<file path="src/rtl/bldc_pwm_commutator.sv">
// Three-phase BLDC gate driver: counter-compare PWM, filtered Hall
// commutation, per-switch dead time, invalid-Hall fault, period capture.
module bldc_pwm_commutator #(
    parameter int PWM_W     = 8,
    parameter int DT_W      = 4,
    parameter int HALL_FILT = 3,
    parameter int PER_W     = 16
) (
    input  logic             clk,
    input  logic             rst_n,
    input  logic             pwm_en,
    input  logic [PWM_W-1:0] duty,
    input  logic [DT_W-1:0]  dead_time,
    input  logic             dir,
    input  logic [2:0]       hall,
    output logic             pwm_out,
    output logic             AP,
    output logic             BP,
    output logic             CP,
    output logic             AN,
    output logic             BN,
    output logic             CN,
    output logic             fault,
    output logic [PER_W-1:0] comm_period,
    output logic             comm_stb
);

    localparam int FW = $clog2(HALL_FILT + 1);
    localparam logic [FW-1:0]    FILT_N  = FW'(HALL_FILT);
    localparam logic [PWM_W-1:0] CNT_MAX = '1;
    localparam logic [PER_W-1:0] PER_MAX = '1;

    localparam logic [1:0] R_F = 2'd0;
    localparam logic [1:0] R_H = 2'd1;
    localparam logic [1:0] R_L = 2'd2;

    // PWM state
    logic [PWM_W-1:0] cnt_q, cnt_d;
    logic [PWM_W-1:0] duty_sh_q, duty_sh_d;
    logic             en_prev_q;
    logic             pwm_q, pwm_d;

    // Hall path state
    logic [2:0]    s1_q, s2_q;
    logic [2:0]    cand_q;
    logic [FW-1:0] fcnt_q, fcnt_d;
    logic [2:0]    hall_q, hall_d;
    logic          accept;
    logic          valid_new;
    logic          comm_acc;
    logic          fault_set;

    // Period / fault state
    logic [PER_W-1:0] per_q, per_d;
    logic [PER_W-1:0] period_q;
    logic             stb_q;
    logic             fault_q;

    // Phase roles and switch requests (0..2 = A,B,C high side, 3..5 low side)
    logic [1:0]            role [3];
    logic                  gate_en;
    logic [5:0]            sw_req;
    logic [5:0][DT_W-1:0]  dt_q;
    logic [5:0]            gate_q;

    // PWM counter, duty shadow and compare
    always_comb begin
        cnt_d     = '0;
        duty_sh_d = duty_sh_q;
        pwm_d     = 1'b0;
        if (pwm_en) begin
            cnt_d = cnt_q + 1'b1;
            if (cnt_q == CNT_MAX || !en_prev_q) begin
                duty_sh_d = duty;
            end
            pwm_d = duty_sh_q > cnt_q;
        end
    end

    // PWM registers
    always_ff @(posedge clk or negedge rst_n) begin
        if (!rst_n) begin
            cnt_q     <= '0;
            duty_sh_q <= '0;
            en_prev_q <= 1'b0;
            pwm_q     <= 1'b0;
        end else begin
            cnt_q     <= cnt_d;
            duty_sh_q <= duty_sh_d;
            en_prev_q <= pwm_en;
            pwm_q     <= pwm_d;
        end
    end

    // Hall filter: accept a code after HALL_FILT matching synchronized samples
    always_comb begin
        if (s2_q == cand_q) begin
            fcnt_d = (fcnt_q == FILT_N) ? fcnt_q : fcnt_q + 1'b1;
        end else begin
            fcnt_d = FW'(1);
        end
        accept    = (fcnt_d == FILT_N);
        hall_d    = accept ? s2_q : hall_q;
        valid_new = (s2_q != 3'b000) && (s2_q != 3'b111);
        comm_acc  = accept && (s2_q != hall_q) && valid_new;
        fault_set = accept && (s2_q != hall_q) && !valid_new && pwm_en;
        if (comm_acc) begin
            per_d = PER_W'(1);
        end else begin
            per_d = (per_q == PER_MAX) ? per_q : per_q + 1'b1;
        end
    end

    // Hall synchronizer, filter, period capture and sticky fault
    always_ff @(posedge clk or negedge rst_n) begin
        if (!rst_n) begin
            s1_q     <= 3'b000;
            s2_q     <= 3'b000;
            cand_q   <= 3'b000;
            fcnt_q   <= '0;
            hall_q   <= 3'b000;
            per_q    <= '0;
            period_q <= '0;
            stb_q    <= 1'b0;
            fault_q  <= 1'b0;
        end else begin
            s1_q   <= hall;
            s2_q   <= s1_q;
            cand_q <= s2_q;
            fcnt_q <= fcnt_d;
            hall_q <= hall_d;
            per_q  <= per_d;
            stb_q  <= comm_acc;
            if (comm_acc) begin
                period_q <= per_q;
            end
            if (!pwm_en) begin
                fault_q <= 1'b0;
            end else if (fault_set) begin
                fault_q <= 1'b1;
            end
        end
    end

    // Forward role table; invalid codes float every phase
    always_comb begin
        for (int i = 0; i < 3; i++) begin
            role[i] = R_F;
        end
        unique case (hall_q)
            3'b001: begin role[0] = R_F; role[1] = R_L; role[2] = R_H; end
            3'b010: begin role[0] = R_L; role[1] = R_H; role[2] = R_F; end
            3'b100: begin role[0] = R_H; role[1] = R_F; role[2] = R_L; end
            3'b011: begin role[0] = R_L; role[1] = R_F; role[2] = R_H; end
            3'b101: begin role[0] = R_H; role[1] = R_L; role[2] = R_F; end
            3'b110: begin role[0] = R_F; role[1] = R_H; role[2] = R_L; end
            default: ;
        endcase
    end

    // Switch requests; reverse direction swaps high and low roles
    always_comb begin
        gate_en = pwm_en && !fault_q && pwm_q;
        sw_req  = '0;
        for (int i = 0; i < 3; i++) begin
            sw_req[i]   = gate_en && (role[i] == (dir ? R_L : R_H));
            sw_req[i+3] = gate_en && (role[i] == (dir ? R_H : R_L));
        end
    end

    // Dead time: off immediately, on after dead_time steady request cycles
    always_ff @(posedge clk or negedge rst_n) begin
        if (!rst_n) begin
            dt_q   <= '0;
            gate_q <= '0;
        end else begin
            for (int i = 0; i < 6; i++) begin
                if (!sw_req[i]) begin
                    dt_q[i]   <= '0;
                    gate_q[i] <= 1'b0;
                end else if (dt_q[i] >= dead_time) begin
                    gate_q[i] <= 1'b1;
                end else begin
                    dt_q[i] <= dt_q[i] + 1'b1;
                end
            end
        end
    end

    assign pwm_out     = pwm_q;
    assign AP          = ~gate_q[0];
    assign BP          = ~gate_q[1];
    assign CP          = ~gate_q[2];
    assign AN          = gate_q[3];
    assign BN          = gate_q[4];
    assign CN          = gate_q[5];
    assign fault       = fault_q;
    assign comm_period = period_q;
    assign comm_stb    = stb_q;

endmodule

</file>
<file path="config.mk">
export PLATFORM = ihp-sg13g2
export DESIGN_NAME = bldc_pwm_commutator
export DESIGN_NICKNAME = d
export VERILOG_FILES = /design/src/rtl/bldc_pwm_commutator.sv
export SDC_FILE = /design/constraint.sdc
export NUM_CORES = 1
export LEC_CHECK = 0
export BUFFER_PORTS_ARGS = -buffer_cell sg13g2_buf_2
export CORE_MARGIN = 24
export CORE_UTILIZATION = 30
export CTS_BUF_LIST = sg13g2_buf_4
export DETAILED_ROUTE_END_ITERATION = 16
export GPL_TIMING_DRIVEN = 0
export SLEW_MARGIN = 5
export SYNTH_ARGS = -nofsm -noshare
export SYNTH_HDL_FRONTEND = slang
export SYNTH_SLANG_ARGS = --single-unit
</file>
<file path="constraint.sdc">
create_clock -name clk -period 2.4 [get_ports clk]
set_input_delay 0.24 -clock clk [delete_from_list [all_inputs] [get_ports clk]]
set_output_delay 0.24 -clock clk [all_outputs]
set_load 0.02 [all_outputs]
</file>
==> results of run 1 <==
[what timing repair did]
item | 4_1_cts | 5_1_grt
hold endpoints to repair | 3 | 0
setup endpoints to repair | 0 | 0
hold buffers | 3 | 0
setup buffers | 0 | 0
[worst max path at each step]
stage | start | endpoint | cells past startpoint
final | s2_q[2]$_DFF_PN0_ | comm_period[15]$_DFFE_PN0P_ | 8
after global routing | s2_q[0]$_DFF_PN0_ | comm_period[14]$_DFFE_PN0P_ | 8
after detailed placement | s2_q[2]$_DFF_PN0_ | comm_period[15]$_DFFE_PN0P_ | 8
after floorplan | cnt_q[0]$_DFF_PN0_ | duty_sh_q[5]$_DFFE_PN0P_ | 8
after global placement | rst_n | dt_q[3]$_DFFE_PN0P_ | 1
after CTS | s2_q[0]$_DFF_PN0_ | comm_period[15]$_DFFE_PN0P_ | 8
[stage by stage]
step,instance area [um^2],cells
floorplan,9120,527
global placement,9470,566
detailed placement,9700,597
CTS,9990,617
global route,9990,617
finish,9990,617
[cells in the mapped netlist (all sizes together)]
cell type	n	area (um^2)
dfrbpq	96	4700
nor2	42	308
o21ai	40	363
buf	37	434
a21oi	34	308
mux2	34	617
inv	31	172
nand3	23	209
nand2	21	152
nand2b	20	181
nand4	20	218
nor2b	20	181
nor3	20	189
and2	16	147
xor2	11	160
a22oi	9	97.6
nand3b	8	102
or2	8	72.6
xnor2	7	102
a221oi	5	72.6
and4	5	72.6
or3	5	63.5
or4	5	72.6
nor4	4	43.5
a21o	3	38.1
and3	3	38.1
[layer usage]
layer | global-route usage [%] | vias up
Metal2 | 10.8 | 1727
Metal1 | - | 2081
Metal3 | 7.53 | 41
Metal5 | 0 | -
Metal4 | 0 | 0
[flip-flops by register name, summed over array words and instances (netlist names)]
name and cells:
cnt_q 8, duty_sh_q 8, pwm_out 1, comm_stb 1, per_q 16, s1_q 3, gate_q 6, en_prev_q 1
dt_q 24, fcnt_q 2, comm_period 16, s2_q 3, hall_q 3, cand_q 3, fault 1
[power by group through the flow]
stage	registers [mW]	clock network (mW)	logic [mW]
4_1_cts	2.42	0.630	0.494
3_5_place_dp	2.45	0	0.488
3_3_place_gp	2.45	0	0.465
2_1_floorplan	2.45	0	0.331
5_1_grt	2.43	0.688	0.547
6_report	2.42	0.603	0.489
[cells in the final DEF (no fill, tap or decap), drive strengths merged, types with 21 or more instances in the layout]
master / netlist / routed
mux2: 34 / 34
o21ai: 40 / 40
nand3: 23 / 23
nand2: 21 / 21
inv: 31 / 31
a21oi: 34 / 34
nor2: 42 / 42
dfrbpq: 96 / 96
buf: 37 / 124
[final cells by class]
cell class | count | area (um^2)
fill | 1956 | 19600
sequential | 96 | 4700
multi-input combinational | 363 | 3810
timing repair buffer | 73 | 628
inverter | 31 | 172
buffer | 37 | 434
clock buffer | 17 | 247
[logic make-up (layout without fill, tap and decap cells)]
family	count (synthesis)	count (layout)
compound gates	91	91
xor+xnor	18	18
buf+inv	68	158
flops	96	96
mux	34	34
simple gates	220	220
==> results by group, run 1 <==
Detailed routing
  – 1st-iter DRT viols: 155
  – Metal4 wire len: 217 um
  – Via count: 3849
  – Wirelength per Cell: 25.2 um
  – Drt first pass iters: 4
  – Highest routed layer: Metal4
  – DRT Wirelength: 15600 um
  – Routed vias/inst: 6.24
  – Wire length on Metal2: 8010 um
  – DRC violations left: 0
  – Post-route ant nets: 0
  – Metal3 wire len: 7340 um

Timing
  – Hold_ws: 0.0535 ns
  – RSZ-0062 raised after global routing: no
  – Period utilization: 66.3%
  – Final min period: 1.59 ns
  – Tightest Pin Transition: 0.283 ns
  – Final Hold Fails: 0
  – Relative slew slack: 88.7%
  – Final worst setup slack: 0.810 ns
  – Number of max-fanout violations in the final report: 1
  – # setup viols final: 0
  – Worst Clk Skew: 0.00607 ns
  – Fmax: 629 MHz
  – Setup tns final: 0 ns
  – Slew Limit Fails: 0

Power and ir drop
  – Static leakage: 1270 nW
  – Total internal power: 2.84 mW
  – Switching share of power: 19.2%
  – Total power after layout: 3.51 mW
  – Switching power of the nets: 673 uW
  – Clock share of power: 17.2%
  – Logic gate share of total power: 13.9%
  – Worst VDD drop: 2680 uV
  – Cell Pwr Density: 352 nW/um^2
  – Sequential share of power: 68.9%

Synthesis
  – Mux cell area share after synthesis: 6.77%
  – XOR/XNOR Fraction of Synth Area: 2.87%
  – Post-Syn Nets: 546
  – Post-synthesis cell type count: 33
  – Synth warn: 1
  – Seq/Total Area, Yosys: 51.6%
  – Synth Register Bits: 96
  – Simple-gate share of the synthesized area: 22.5%
  – Post-synthesis compound-gate area fraction: 9.65%
  – Largest family of logic cells by synthesized area: simple AND/OR/NAND/NOR gates
  – Syn avg cell area: 17.3 um^2
  – Post-Syn Area: 9120 um^2
  – Post-Syn Instances: 527

Outcome
  – Failing checks: max-fanout violations
  – Status: complete, but fails checks

Clock network
  – CTS Buf Count: 17
  – Post-cts gate resize count: 0
  – CTS root buf: buf_4
  – CTS tree: done
  – Clock sinks: 96
  – Reg clk slew, reported paths: 0.05 ns
  – Clock tree buffer depth: 2
  – CTS H-tree depth: 4
  – Worst-Skew Late Latency: 0.30 ns

Placed design
  – Pre-CTS setup slack: 0.787 ns
  – I/O Buffers: 39
  – DP Wirelength: 11800 um
  – Placer Congestion: 0.481

Worst setup path
  – Worst Path Arrival: 1.77 ns
  – CP max FO: 8
  – Startpoint Class: flip-flop
  – Crit end category: flip-flop
  – Worst R2R End: comm_period[15]$_DFFE_PN0P_
  – R2r worst-path depth: 8
  – Worst Path Class, Setup: reg2reg
  – Slowest stage delay, CP: 0.23 ns
  – Reg-to-reg critical path startpoint: s2_q[2]$_DFF_PN0_
  – Delay-heaviest family, CP: buffers and inverters
  – Worst path bufs/invs: 4
  – CP Cell Sequence: xor2_1 > or4_1 > buf_2 > nor3_2 > buf_4 > buf_8 > buf_1 > mux2_1
  – Flop2flop setup slack: 0.81 ns
  – CP max-delay cell: dfrbpq_1
  – CP required: 2.58 ns

Run
  – Max-cap viol count: 0

Worst hold path
  – WHS Path Cells: 1
  – Hold EP: en_prev_q$_DFF_PN0_
  – Hold Crit Start: pwm_en
  – HP Class: in2reg

Die
  – Tap cells: 0
  – Core area: 29600 um^2
  – Row Count: 45
  – Die area: 49400 um^2
  – Initial Util: 30.8%
  – Die X: 222 um
  – I/O pin count: 44
  – Die Y: 222 um

Layout
  – # diodes: 0
  – Final #Nets: 638
  – P&R area growth vs syn: 9.59%
  – Final core utilization: 33.7%
  – Ratio of cells with drive above 1 in the final layout: 13.1%

Global routing
  – Grt total ovfl: 0
  – First-pass GRT wire length: 25500 um
  – All-Layer GR Usage: 4.50%
  – Largest net degree at the start of global routing: 17
  – Initial antenna violation count: 0
  – Vias in the first global route: 4080
Power figures use the tool's default switching activity.
==> run 2: changes to the inputs <==
Settings changed: ABC_AREA set to 1.
Clock period 2.4 ns to 1.4 ns, I/O delays scaled along.
==> run 2 against run 1 <==
The flow finishes with violations (max-fanout violations, negative setup slack). Sequential power increased by 72%. Sequential share of layout area increased by 1.3 points. Worst hold slack improved by 0.11 ns. Combinational power is 69% higher. Power grew 73%. Flip-flop and latch count unchanged. Core utilization is 2.5 points higher. Via count shrank 5.1%. Clock skew up 0.00071 ns. Design area decreased by 2.5%. Register-to-register slack lost 0.89 ns. Global-route usage down 0.092 points.
==> results by group, run 2 <==
Outcome
  – Status: complete, but fails checks (unchanged)
  – Failing checks: max-fanout violations, negative setup slack (was max-fanout violations)

Clock network
  – CTS root buf: buf_4 (unchanged)
  – Worst-Skew Late Latency: 0.30 ns (about the same)
  – CTS H-tree depth: 4 (unchanged)
  – CTS tree: done (unchanged)
  – CTS Buf Count: 17 (unchanged)
  – Clock tree buffer depth: 2 (unchanged)
  – Clock sinks: 96 (unchanged)
  – Reg clk slew, reported paths: 0.05 ns (about the same)

Die
  – Core area: 26900 um^2 (was 29600 um^2)
  – Die X: 214 um (was 222 um)
  – Row Count: 43 (was 45)
  – I/O pin count: 44 (unchanged)
  – Die area: 45700 um^2 (was 49400 um^2)
  – Die Y: 214 um (was 222 um)
  – Initial Util: 30.6% (was 30.8%)
  – Tap cells: 0 (unchanged)

Synthesis
  – Synth warn: 1 (unchanged)
  – Predominant post-synthesis flop cell: dfrbpq_1 (unchanged)
  – Syn avg cell area: 15.5 um^2 (was 17.3 um^2)
  – Seq/Total Area, Yosys: 57.0% (was 51.6%)
  – Synth Register Bits: 96 (unchanged)
  – Post-Syn Nets: 552 (was 546)
  – Post-synth top cells: dfrbpq_1 (96), inv_1 (94), nor2_1 (85) (was dfrbpq_1 (96), nor2_1 (41), o21ai_1 (40))
  – Post-Syn Area: 8250 um^2 (was 9120 um^2)
  – Most common cell in the synthesized netlist: dfrbpq_1 (unchanged)
  – Post-synthesis cell type count: 25 (was 33)
  – Synth top area cells: dfrbpq_1 (57%), nor2_1 (7.5%), inv_1 (6.2%) (was dfrbpq_1 (52%), mux2_1 (6.8%), o21ai_1 (4.0%))
  – Post-Syn Instances: 533 (was 527)
  – Share of the synthesized area in the top cell type: 57.0% (was 51.6%)
  – Synth area leader: dfrbpq_1 (unchanged)

Placed design
  – Placed standard-cell area: 8800 um^2 (was 9700 um^2)
  – I/O Buffers: 41 (was 39)
  – Placer Congestion: 0.492 (was 0.481)
  – DP Wirelength: 10400 um (was 11800 um)
  – Pre-CTS setup slack: -0.580 ns (was 0.787 ns)

Detailed routing
  – Metal4 wire len: 205 um (was 217 um)
  – 1st-iter DRT viols: 101 (was 155)
  – DRC violations left: 0 (unchanged)
  – DRT Wirelength: 14500 um (was 15600 um)
  – Post-route ant nets: 0 (unchanged)
  – Wirelength per Cell: 21.6 um (was 25.2 um)
  – Via count: 3654 (was 3849)
  – Drt first pass iters: 4 (unchanged)
  – Routed vias/inst: 5.43 (was 6.24)
  – Metal3 wire len: 6260 um (was 7340 um)
  – Wire length on Metal2: 8050 um (was 8010 um)

Power and ir drop
  – Clock share of power: 18.1% (was 17.2%)
  – Worst VDD drop: 11000 uV (was 2680 uV)
  – Sequential share of power: 68.3% (was 68.9%)
  – Total internal power: 4.88 mW (was 2.84 mW)
  – Static leakage: 1110 nW (was 1270 nW)
  – Switching power of the nets: 1.21 mW (was 673 uW)
  – Cell Pwr Density: 625 nW/um^2 (was 352 nW/um^2)
  – Switching share of power: 19.8% (was 19.2%)
  – Logic gate share of total power: 13.6% (was 13.9%)

Timing
  – Final worst setup slack: -0.0777 ns (was 0.810 ns)
  – # setup viols final: 13 (was 0)
  – Number of max-fanout violations in the final report: 1 (unchanged)
  – Slew Limit Fails: 0 (unchanged)
  – Tightest Pin Transition: 0.249 ns (was 0.283 ns)
  – RSZ-0062 raised after global routing: yes (was no)
  – Fmax: 677 MHz (was 629 MHz)
  – Period utilization: 106% (was 66.3%)
  – Final min period: 1.48 ns (was 1.59 ns)
  – Final Hold Fails: 0 (unchanged)
  – Relative slew slack: 90.1% (was 88.7%)
  – Worst Clk Skew: 0.00678 ns (was 0.00607 ns)

Global routing
  – Vias in the first global route: 3823 (was 4080)
  – All-Layer GR Usage: 4.41% (was 4.50%)
  – Grt total ovfl: 0 (unchanged)
  – Largest net degree at the start of global routing: 17 (unchanged)
  – Initial antenna violation count: 0 (unchanged)
  – First-pass GRT wire length: 23000 um (was 25500 um)

Layout
  – Final #Nets: 680 (was 638)
  – Fillers: 1745 (was 1956)
  – Max reg flops: 24 (unchanged)
  – Largest Register: dt_q (unchanged)
  – Most common cell after layout, fill and taps aside: inv_1 (was dfrbpq_1)
  – # diodes: 0 (unchanged)
  – Area of the multi-input gates: 3000 um^2 (was 3810 um^2)
  – Register area: 4710 um^2 (was 4700 um^2)
  – Most frequent cells in the layout: inv_1 (104), dfrbpq_1 (90), nor2_1 (79) (was dfrbpq_1 (96), buf_1 (48), buf_2 (47))
  – Final instance area: 9740 um^2 (was 9990 um^2)
  – Final core utilization: 36.2% (was 33.7%)
  – Ratio of cells with drive above 1 in the final layout: 17.1% (was 13.1%)
  – P&R area growth vs syn: 18.1% (was 9.59%)

Run
  – Max-cap viol count: 0 (unchanged)

Worst setup path
  – R2r worst-path depth: 10 (was 8)
  – Crit end category: flip-flop (unchanged)
  – CP max FO: 2 (was 8)
  – Startpoint Class: flip-flop (unchanged)
  – Slowest stage delay, CP: 0.20 ns (was 0.23 ns)
  – Worst path depth: 10 (was 8)
  – CP Cell Sequence: nand2_2 > nor3_2 > nand4_1 > nor3_2 > nand4_1 > nor3_2 > nand4_1 > buf_4 > buf_2 > nand2_2 (was xor2_1 > or4_1 > buf_2 > nor3_2 > buf_4 > buf_8 > buf_1 > mux2_1)
  – Worst Path Class, Setup: reg2reg (unchanged)
  – Worst Path Arrival: 1.67 ns (was 1.77 ns)
  – Delay-heaviest family, CP: simple AND/OR/NAND/NOR gates (was buffers and inverters)
  – Worst path bufs/invs: 2 (was 4)
  – CP required: 1.59 ns (was 2.58 ns)
  – CP max-delay cell: dfrbpq_2 (was dfrbpq_1)

Worst hold path
  – HP Class: in2async (was in2reg)
==> run 2: changes by cell type after synthesis, moves of 9 or more <==
cell      before  now
nor2_1        41   85
nand2b_1      20    2
nand2_1       21   66
inv_1         29   94
mux2_1        34    6
nor2b_1       20    4
nand4_1       20    6
nand2_2        0   11
nand3_1       23   14
and2_1        15    1
==> run 2: timing repair <==
action                                  in CTS  in global routing
gates resized for setup                     19                 30
setup buffers                               37                 14
hold endpoints to repair                     9                  3
pin swaps                                   11                 15
hold buffers                                 9                  3
endpoints found under the setup margin      38                 36
==> run 2: per-stage QoR <==
step | hold slack, ns | power [mW] | std cells | TNS [ns]
after floorplan | 0.172 | 4.72 | 533 | -0.901
after global placement | 0.185 | 4.93 | 574 | -25.14
after detailed placement | 0.184 | 4.95 | 599 | -8.67
after CTS | 0.00620 | 6.10 | 662 | -2.08
after global routing | 0.157 | 6.35 | 673 | -2.58
final | 0.167 | 6.09 | 673 | -0.896
==> run 2: worst paths after layout <==
kind,from,to,slack [ns]
setup / recovery,per_q[0]$_DFFE_PN0P_,per_q[4]$_DFFE_PN0P_,-0.08
hold / removal,rst_n,dt_q[7]$_DFFE_PN0P_,0.17
setup reg to reg,per_q[0]$_DFFE_PN0P_,per_q[4]$_DFFE_PN0P_,-0.08
hold reg to reg,s1_q[0]$_DFF_PN0_,s2_q[0]$_DFF_PN0_,0.20
max in group asynchronous,rst_n,cnt_q[2]$_DFF_PN0_,0.38
min in group clk,s1_q[0]$_DFF_PN0_,s2_q[0]$_DFF_PN0_,0.20
==> run 2: worst register-to-register path, delay by kind of cell, from the launching register on <==
family                 cells  stage delay (ns)
AND/OR/NAND/NOR            8             0.95
buffers and inverters      2             0.22
flip-flops                 1             0.20
==> run 2: power groups by stage <==
stage	Clock (mW)	Sequential, mW	Combinational [mW]
after floorplan	0	4.22	0.500
after global placement	0	4.21	0.724
after detailed placement	0	4.20	0.749
after CTS	1.15	4.14	0.801
after global routing	1.25	4.17	0.929
final	1.10	4.16	0.827
==> run 2: layer usage <==
layer / global-route usage (%) / share of wire, % / vias up
Metal5: 0 / 0.048 / -
Metal4: 0 / 1.4 / 2
Metal3: 7.32 / 43 / 43
Metal2: 10.7 / 55 / 1571
Metal1: - / - / 2038
==> run 2: cell type report <==
class / instances / area share [%]
sequential: 96 / 48.4
multi-input combinational: 328 / 30.8
timing repair buffer: 112 / 11.2
inverter: 94 / 5.33
clock buffer: 17 / 2.53
buffer: 12 / 0.969
clock inverter: 14 / 0.782
==> run 2: cell families after synthesis <==
| logic type | share of synthesized area [%] |
|---|---|
| xor+xnor | 2.29 |
| flops | 57.0 |
| mux | 1.32 |
| buf+inv | 7.61 |
| compound gates | 9.92 |
| simple gates | 21.8 |
==> run 3: changes to the inputs <==
Settings changed: CORE_MARGIN 24 to unset, CORE_UTILIZATION 30 to 40.
==> run 3 against run 2 <==
The flow still finishes with violations (max-fanout violations, negative setup slack). Flip-flop and latch count is the same. Critical path depth up 2. Via count up 5.5%. Sequential share of layout area grew 0.082 points. Worst hold slack worse by 0.14 ns. First-iteration DRC count up 73%. Clock power about the same. Critical path type unchanged. Largest power group unchanged. Highest routed layer is now Metal4.
==> results by group, run 3 (synthesis gave the netlist of run 2 again) <==
Worst setup path
  – Worst R2R End: per_q[12]$_DFFE_PN0P_ (was per_q[4]$_DFFE_PN0P_)
  – Startpoint Class: flip-flop (unchanged)
  – CP max FO: 8 (was 2)
  – Flop2flop setup slack: -0.12 ns (was -0.08 ns)
  – Delay-heaviest family, CP: simple AND/OR/NAND/NOR gates (unchanged)
  – Worst path bufs/invs: 4 (was 2)
  – R2r worst-path depth: 12 (was 10)
  – Worst Path Arrival: 1.70 ns (was 1.67 ns)
  – Reg-to-reg critical path startpoint: per_q[0]$_DFFE_PN0P_ (unchanged)
  – Slowest stage delay, CP: 0.20 ns (about the same)
  – Crit end category: flip-flop (unchanged)
  – Worst Path Class, Setup: reg2reg (unchanged)
  – CP required: 1.57 ns (was 1.59 ns)
  – CP Cell Sequence: nand2_2 > nor3_2 > nand4_1 > nor3_2 > buf_1 > nand4_1 > buf_2 > nor3_2 > nand4_1 > buf_4 > buf_16 > nand2_2 (was nand2_2 > nor3_2 > nand4_1 > nor3_2 > nand4_1 > nor3_2 > nand4_1 > buf_4 > buf_2 > nand2_2)
  – CP max-delay cell: dfrbpq_2 (unchanged)

Detailed routing
  – Post-route ant nets: 0 (unchanged)
  – DRT Wirelength: 14600 um (was 14500 um)
  – Drt first pass iters: 4 (unchanged)
  – DRC violations left: 0 (unchanged)
  – Routed vias/inst: 5.66 (was 5.43)
  – 1st-iter DRT viols: 175 (was 101)
  – Via count: 3856 (was 3654)
  – Wirelength per Cell: 21.4 um (was 21.6 um)

Layout
  – Final instance area: 9730 um^2 (was 9740 um^2)
  – # diodes: 0 (unchanged)
  – Most frequent cells in the layout: inv_1 (104), dfrbpq_1 (88), nor2_1 (81) (was inv_1 (104), dfrbpq_1 (90), nor2_1 (79))
  – Largest Register: dt_q (unchanged)
  – Final #Nets: 688 (was 680)
  – Most common cell after layout, fill and taps aside: inv_1 (unchanged)
  – Max reg flops: 24 (unchanged)
  – P&R area growth vs syn: 18.0% (was 18.1%)
  – Ratio of cells with drive above 1 in the final layout: 16.9% (was 17.1%)
  – Final core utilization: 48.6% (was 36.2%)
  – Non-filler cells, final: 681 (was 673)

Worst hold path
  – Hold Crit Start: duty[3]
  – Hold EP: duty_sh_q[3]$_DFFE_PN0P_
  – WHS Path Cells: 3
  – HP Class: in2reg (was in2async)

Placed design
  – Placer Congestion: 0.484 (was 0.492)
  – Placed standard-cell area: 8800 um^2 (about the same)
  – DP Wirelength: 10100 um (was 10400 um)
  – Cells after DPL: 598 (was 599)
  – I/O Buffers: 41 (unchanged)
  – Pre-CTS setup slack: -0.603 ns (was -0.580 ns)

Global routing
  – First-pass GRT wire length: 23500 um (was 23000 um)
  – Vias in the first global route: 3817 (was 3823)
  – All-Layer GR Usage: 6.35% (was 4.41%)
  – Largest net degree at the start of global routing: 17 (unchanged)
  – Initial antenna violation count: 0 (unchanged)
  – Grt total ovfl: 0 (unchanged)

Clock network
  – Clock sinks: 96 (unchanged)
  – CTS Buf Count: 17 (unchanged)
  – CTS root buf: buf_4 (unchanged)
  – CTS tree: done (unchanged)
  – CTS H-tree depth: 4 (unchanged)
  – Reg clk slew, reported paths: 0.05 ns (about the same)
  – Worst-Skew Late Latency: 0.29 ns (was 0.30 ns)
  – Clock tree buffer depth: 2 (unchanged)

Die
  – Tap cells: 0 (unchanged)
  – Core area: 20000 um^2 (was 26900 um^2)
  – Initial Util: 41.2% (was 30.6%)
  – Row Count: 37 (was 43)
  – Die Y: 179 um (was 214 um)
  – Die X: 179 um (was 214 um)
  – Die area: 31900 um^2 (was 45700 um^2)
  – I/O pin count: 44 (unchanged)

Power and ir drop
  – Sequential share of power: 67.2% (was 68.3%)
  – Switching share of power: 20.3% (was 19.8%)
  – Total internal power: 4.95 mW (was 4.88 mW)
  – Logic gate share of total power: 15.2% (was 13.6%)
  – Cell Pwr Density: 639 nW/um^2 (was 625 nW/um^2)
  – Worst VDD drop: 15600 uV (was 11000 uV)
  – Switching power of the nets: 1.26 mW (was 1.21 mW)
  – Static leakage: 688 nW (was 1110 nW)
  – Total power after layout: 6.22 mW (was 6.09 mW)
  – Clock share of power: 17.7% (was 18.1%)

Outcome
  – Status: complete, but fails checks (unchanged)
  – Failing checks: max-fanout violations, negative setup slack (unchanged)

Timing
  – Final min period: 1.52 ns (was 1.48 ns)
  – Tightest Pin Transition: 0.257 ns (was 0.249 ns)
  – Number of max-fanout violations in the final report: 1 (unchanged)
  – Fmax: 657 MHz (was 677 MHz)
  – Period utilization: 109% (was 106%)
  – RSZ-0062 raised after global routing: yes (unchanged)
  – Final Hold Fails: 0 (unchanged)
  – Worst Clk Skew: 0.00551 ns (was 0.00678 ns)
  – Final worst setup slack: -0.123 ns (was -0.0777 ns)
  – Slew Limit Fails: 0 (unchanged)
  – # setup viols final: 14 (was 13)
  – Relative slew slack: 89.8% (was 90.1%)

Run
  – Max-cap viol count: 0 (unchanged)
[run 3: area by class of cell]
class	instances	area (um^2)
inverter	94	519
buffer	12	98.0
sequential	96	4720
clock buffer	17	247
clock inverter	14	76.2
fill	1177	10300
timing repair buffer	120	1090
multi-input combinational	328	2990
[run 3: worst max-delay path by stage]
stage	cells past startpoint	slack [ns]	from	end
2_1_floorplan	9	-0.09	per_q[0]$_DFFE_PN0P_	per_q[8]$_DFFE_PN0P_
3_3_place_gp	9	-0.39	per_q[0]$_DFFE_PN0P_	per_q[8]$_DFFE_PN0P_
3_5_place_dp	10	-0.60	per_q[2]$_DFFE_PN0P_	per_q[12]$_DFFE_PN0P_
4_1_cts	11	-0.15	per_q[1]$_DFFE_PN0P_	per_q[12]$_DFFE_PN0P_
5_1_grt	12	-0.21	per_q[0]$_DFFE_PN0P_	per_q[11]$_DFFE_PN0P_
6_report	12	-0.12	per_q[0]$_DFFE_PN0P_	per_q[12]$_DFFE_PN0P_
[run 3: power groups by stage]
stage	Sequential, mW	Clock [mW]	Combinational, mW
floorplan	4.22	0	0.500
finish	4.18	1.10	0.942
detailed placement	4.20	0	0.747
global placement	4.20	0	0.711
global route	4.19	1.24	1.05
CTS	4.15	1.13	0.911
[run 3: metrics by stage]
| stage | hold slack (ns) | setup TNS [ns] |
|---|---|---|
| floorplan | 0.172 | -0.901 |
| detailed placement | 0.184 | -9.25 |
| global placement | 0.186 | -20.84 |
| finish | 0.0265 | -1.50 |
| CTS | 0.00573 | -1.71 |
| global route | 0.00314 | -2.86 |
[run 3: timing repair]
action,CTS,global route
setup endpoints to repair,38,37
pin swaps,8,13
hold buffers,4,3
setup buffers,43,14
endpoints found under the hold margin,4,3
gates resized for setup,17,28
[run 3: routing by layer]
metal	part of all wire (%)	track usage, %	routed length [um]
Metal2	57	16.1	8230
Metal3	41	9.90	6040
Metal4	2.0	0.0993	286
Metal5	0	0	0
[run 3: worst min-delay path, stage by stage]
cell     delay, ns
buf_2         0.06
nor2_1        0.05
a21oi_1       0.03
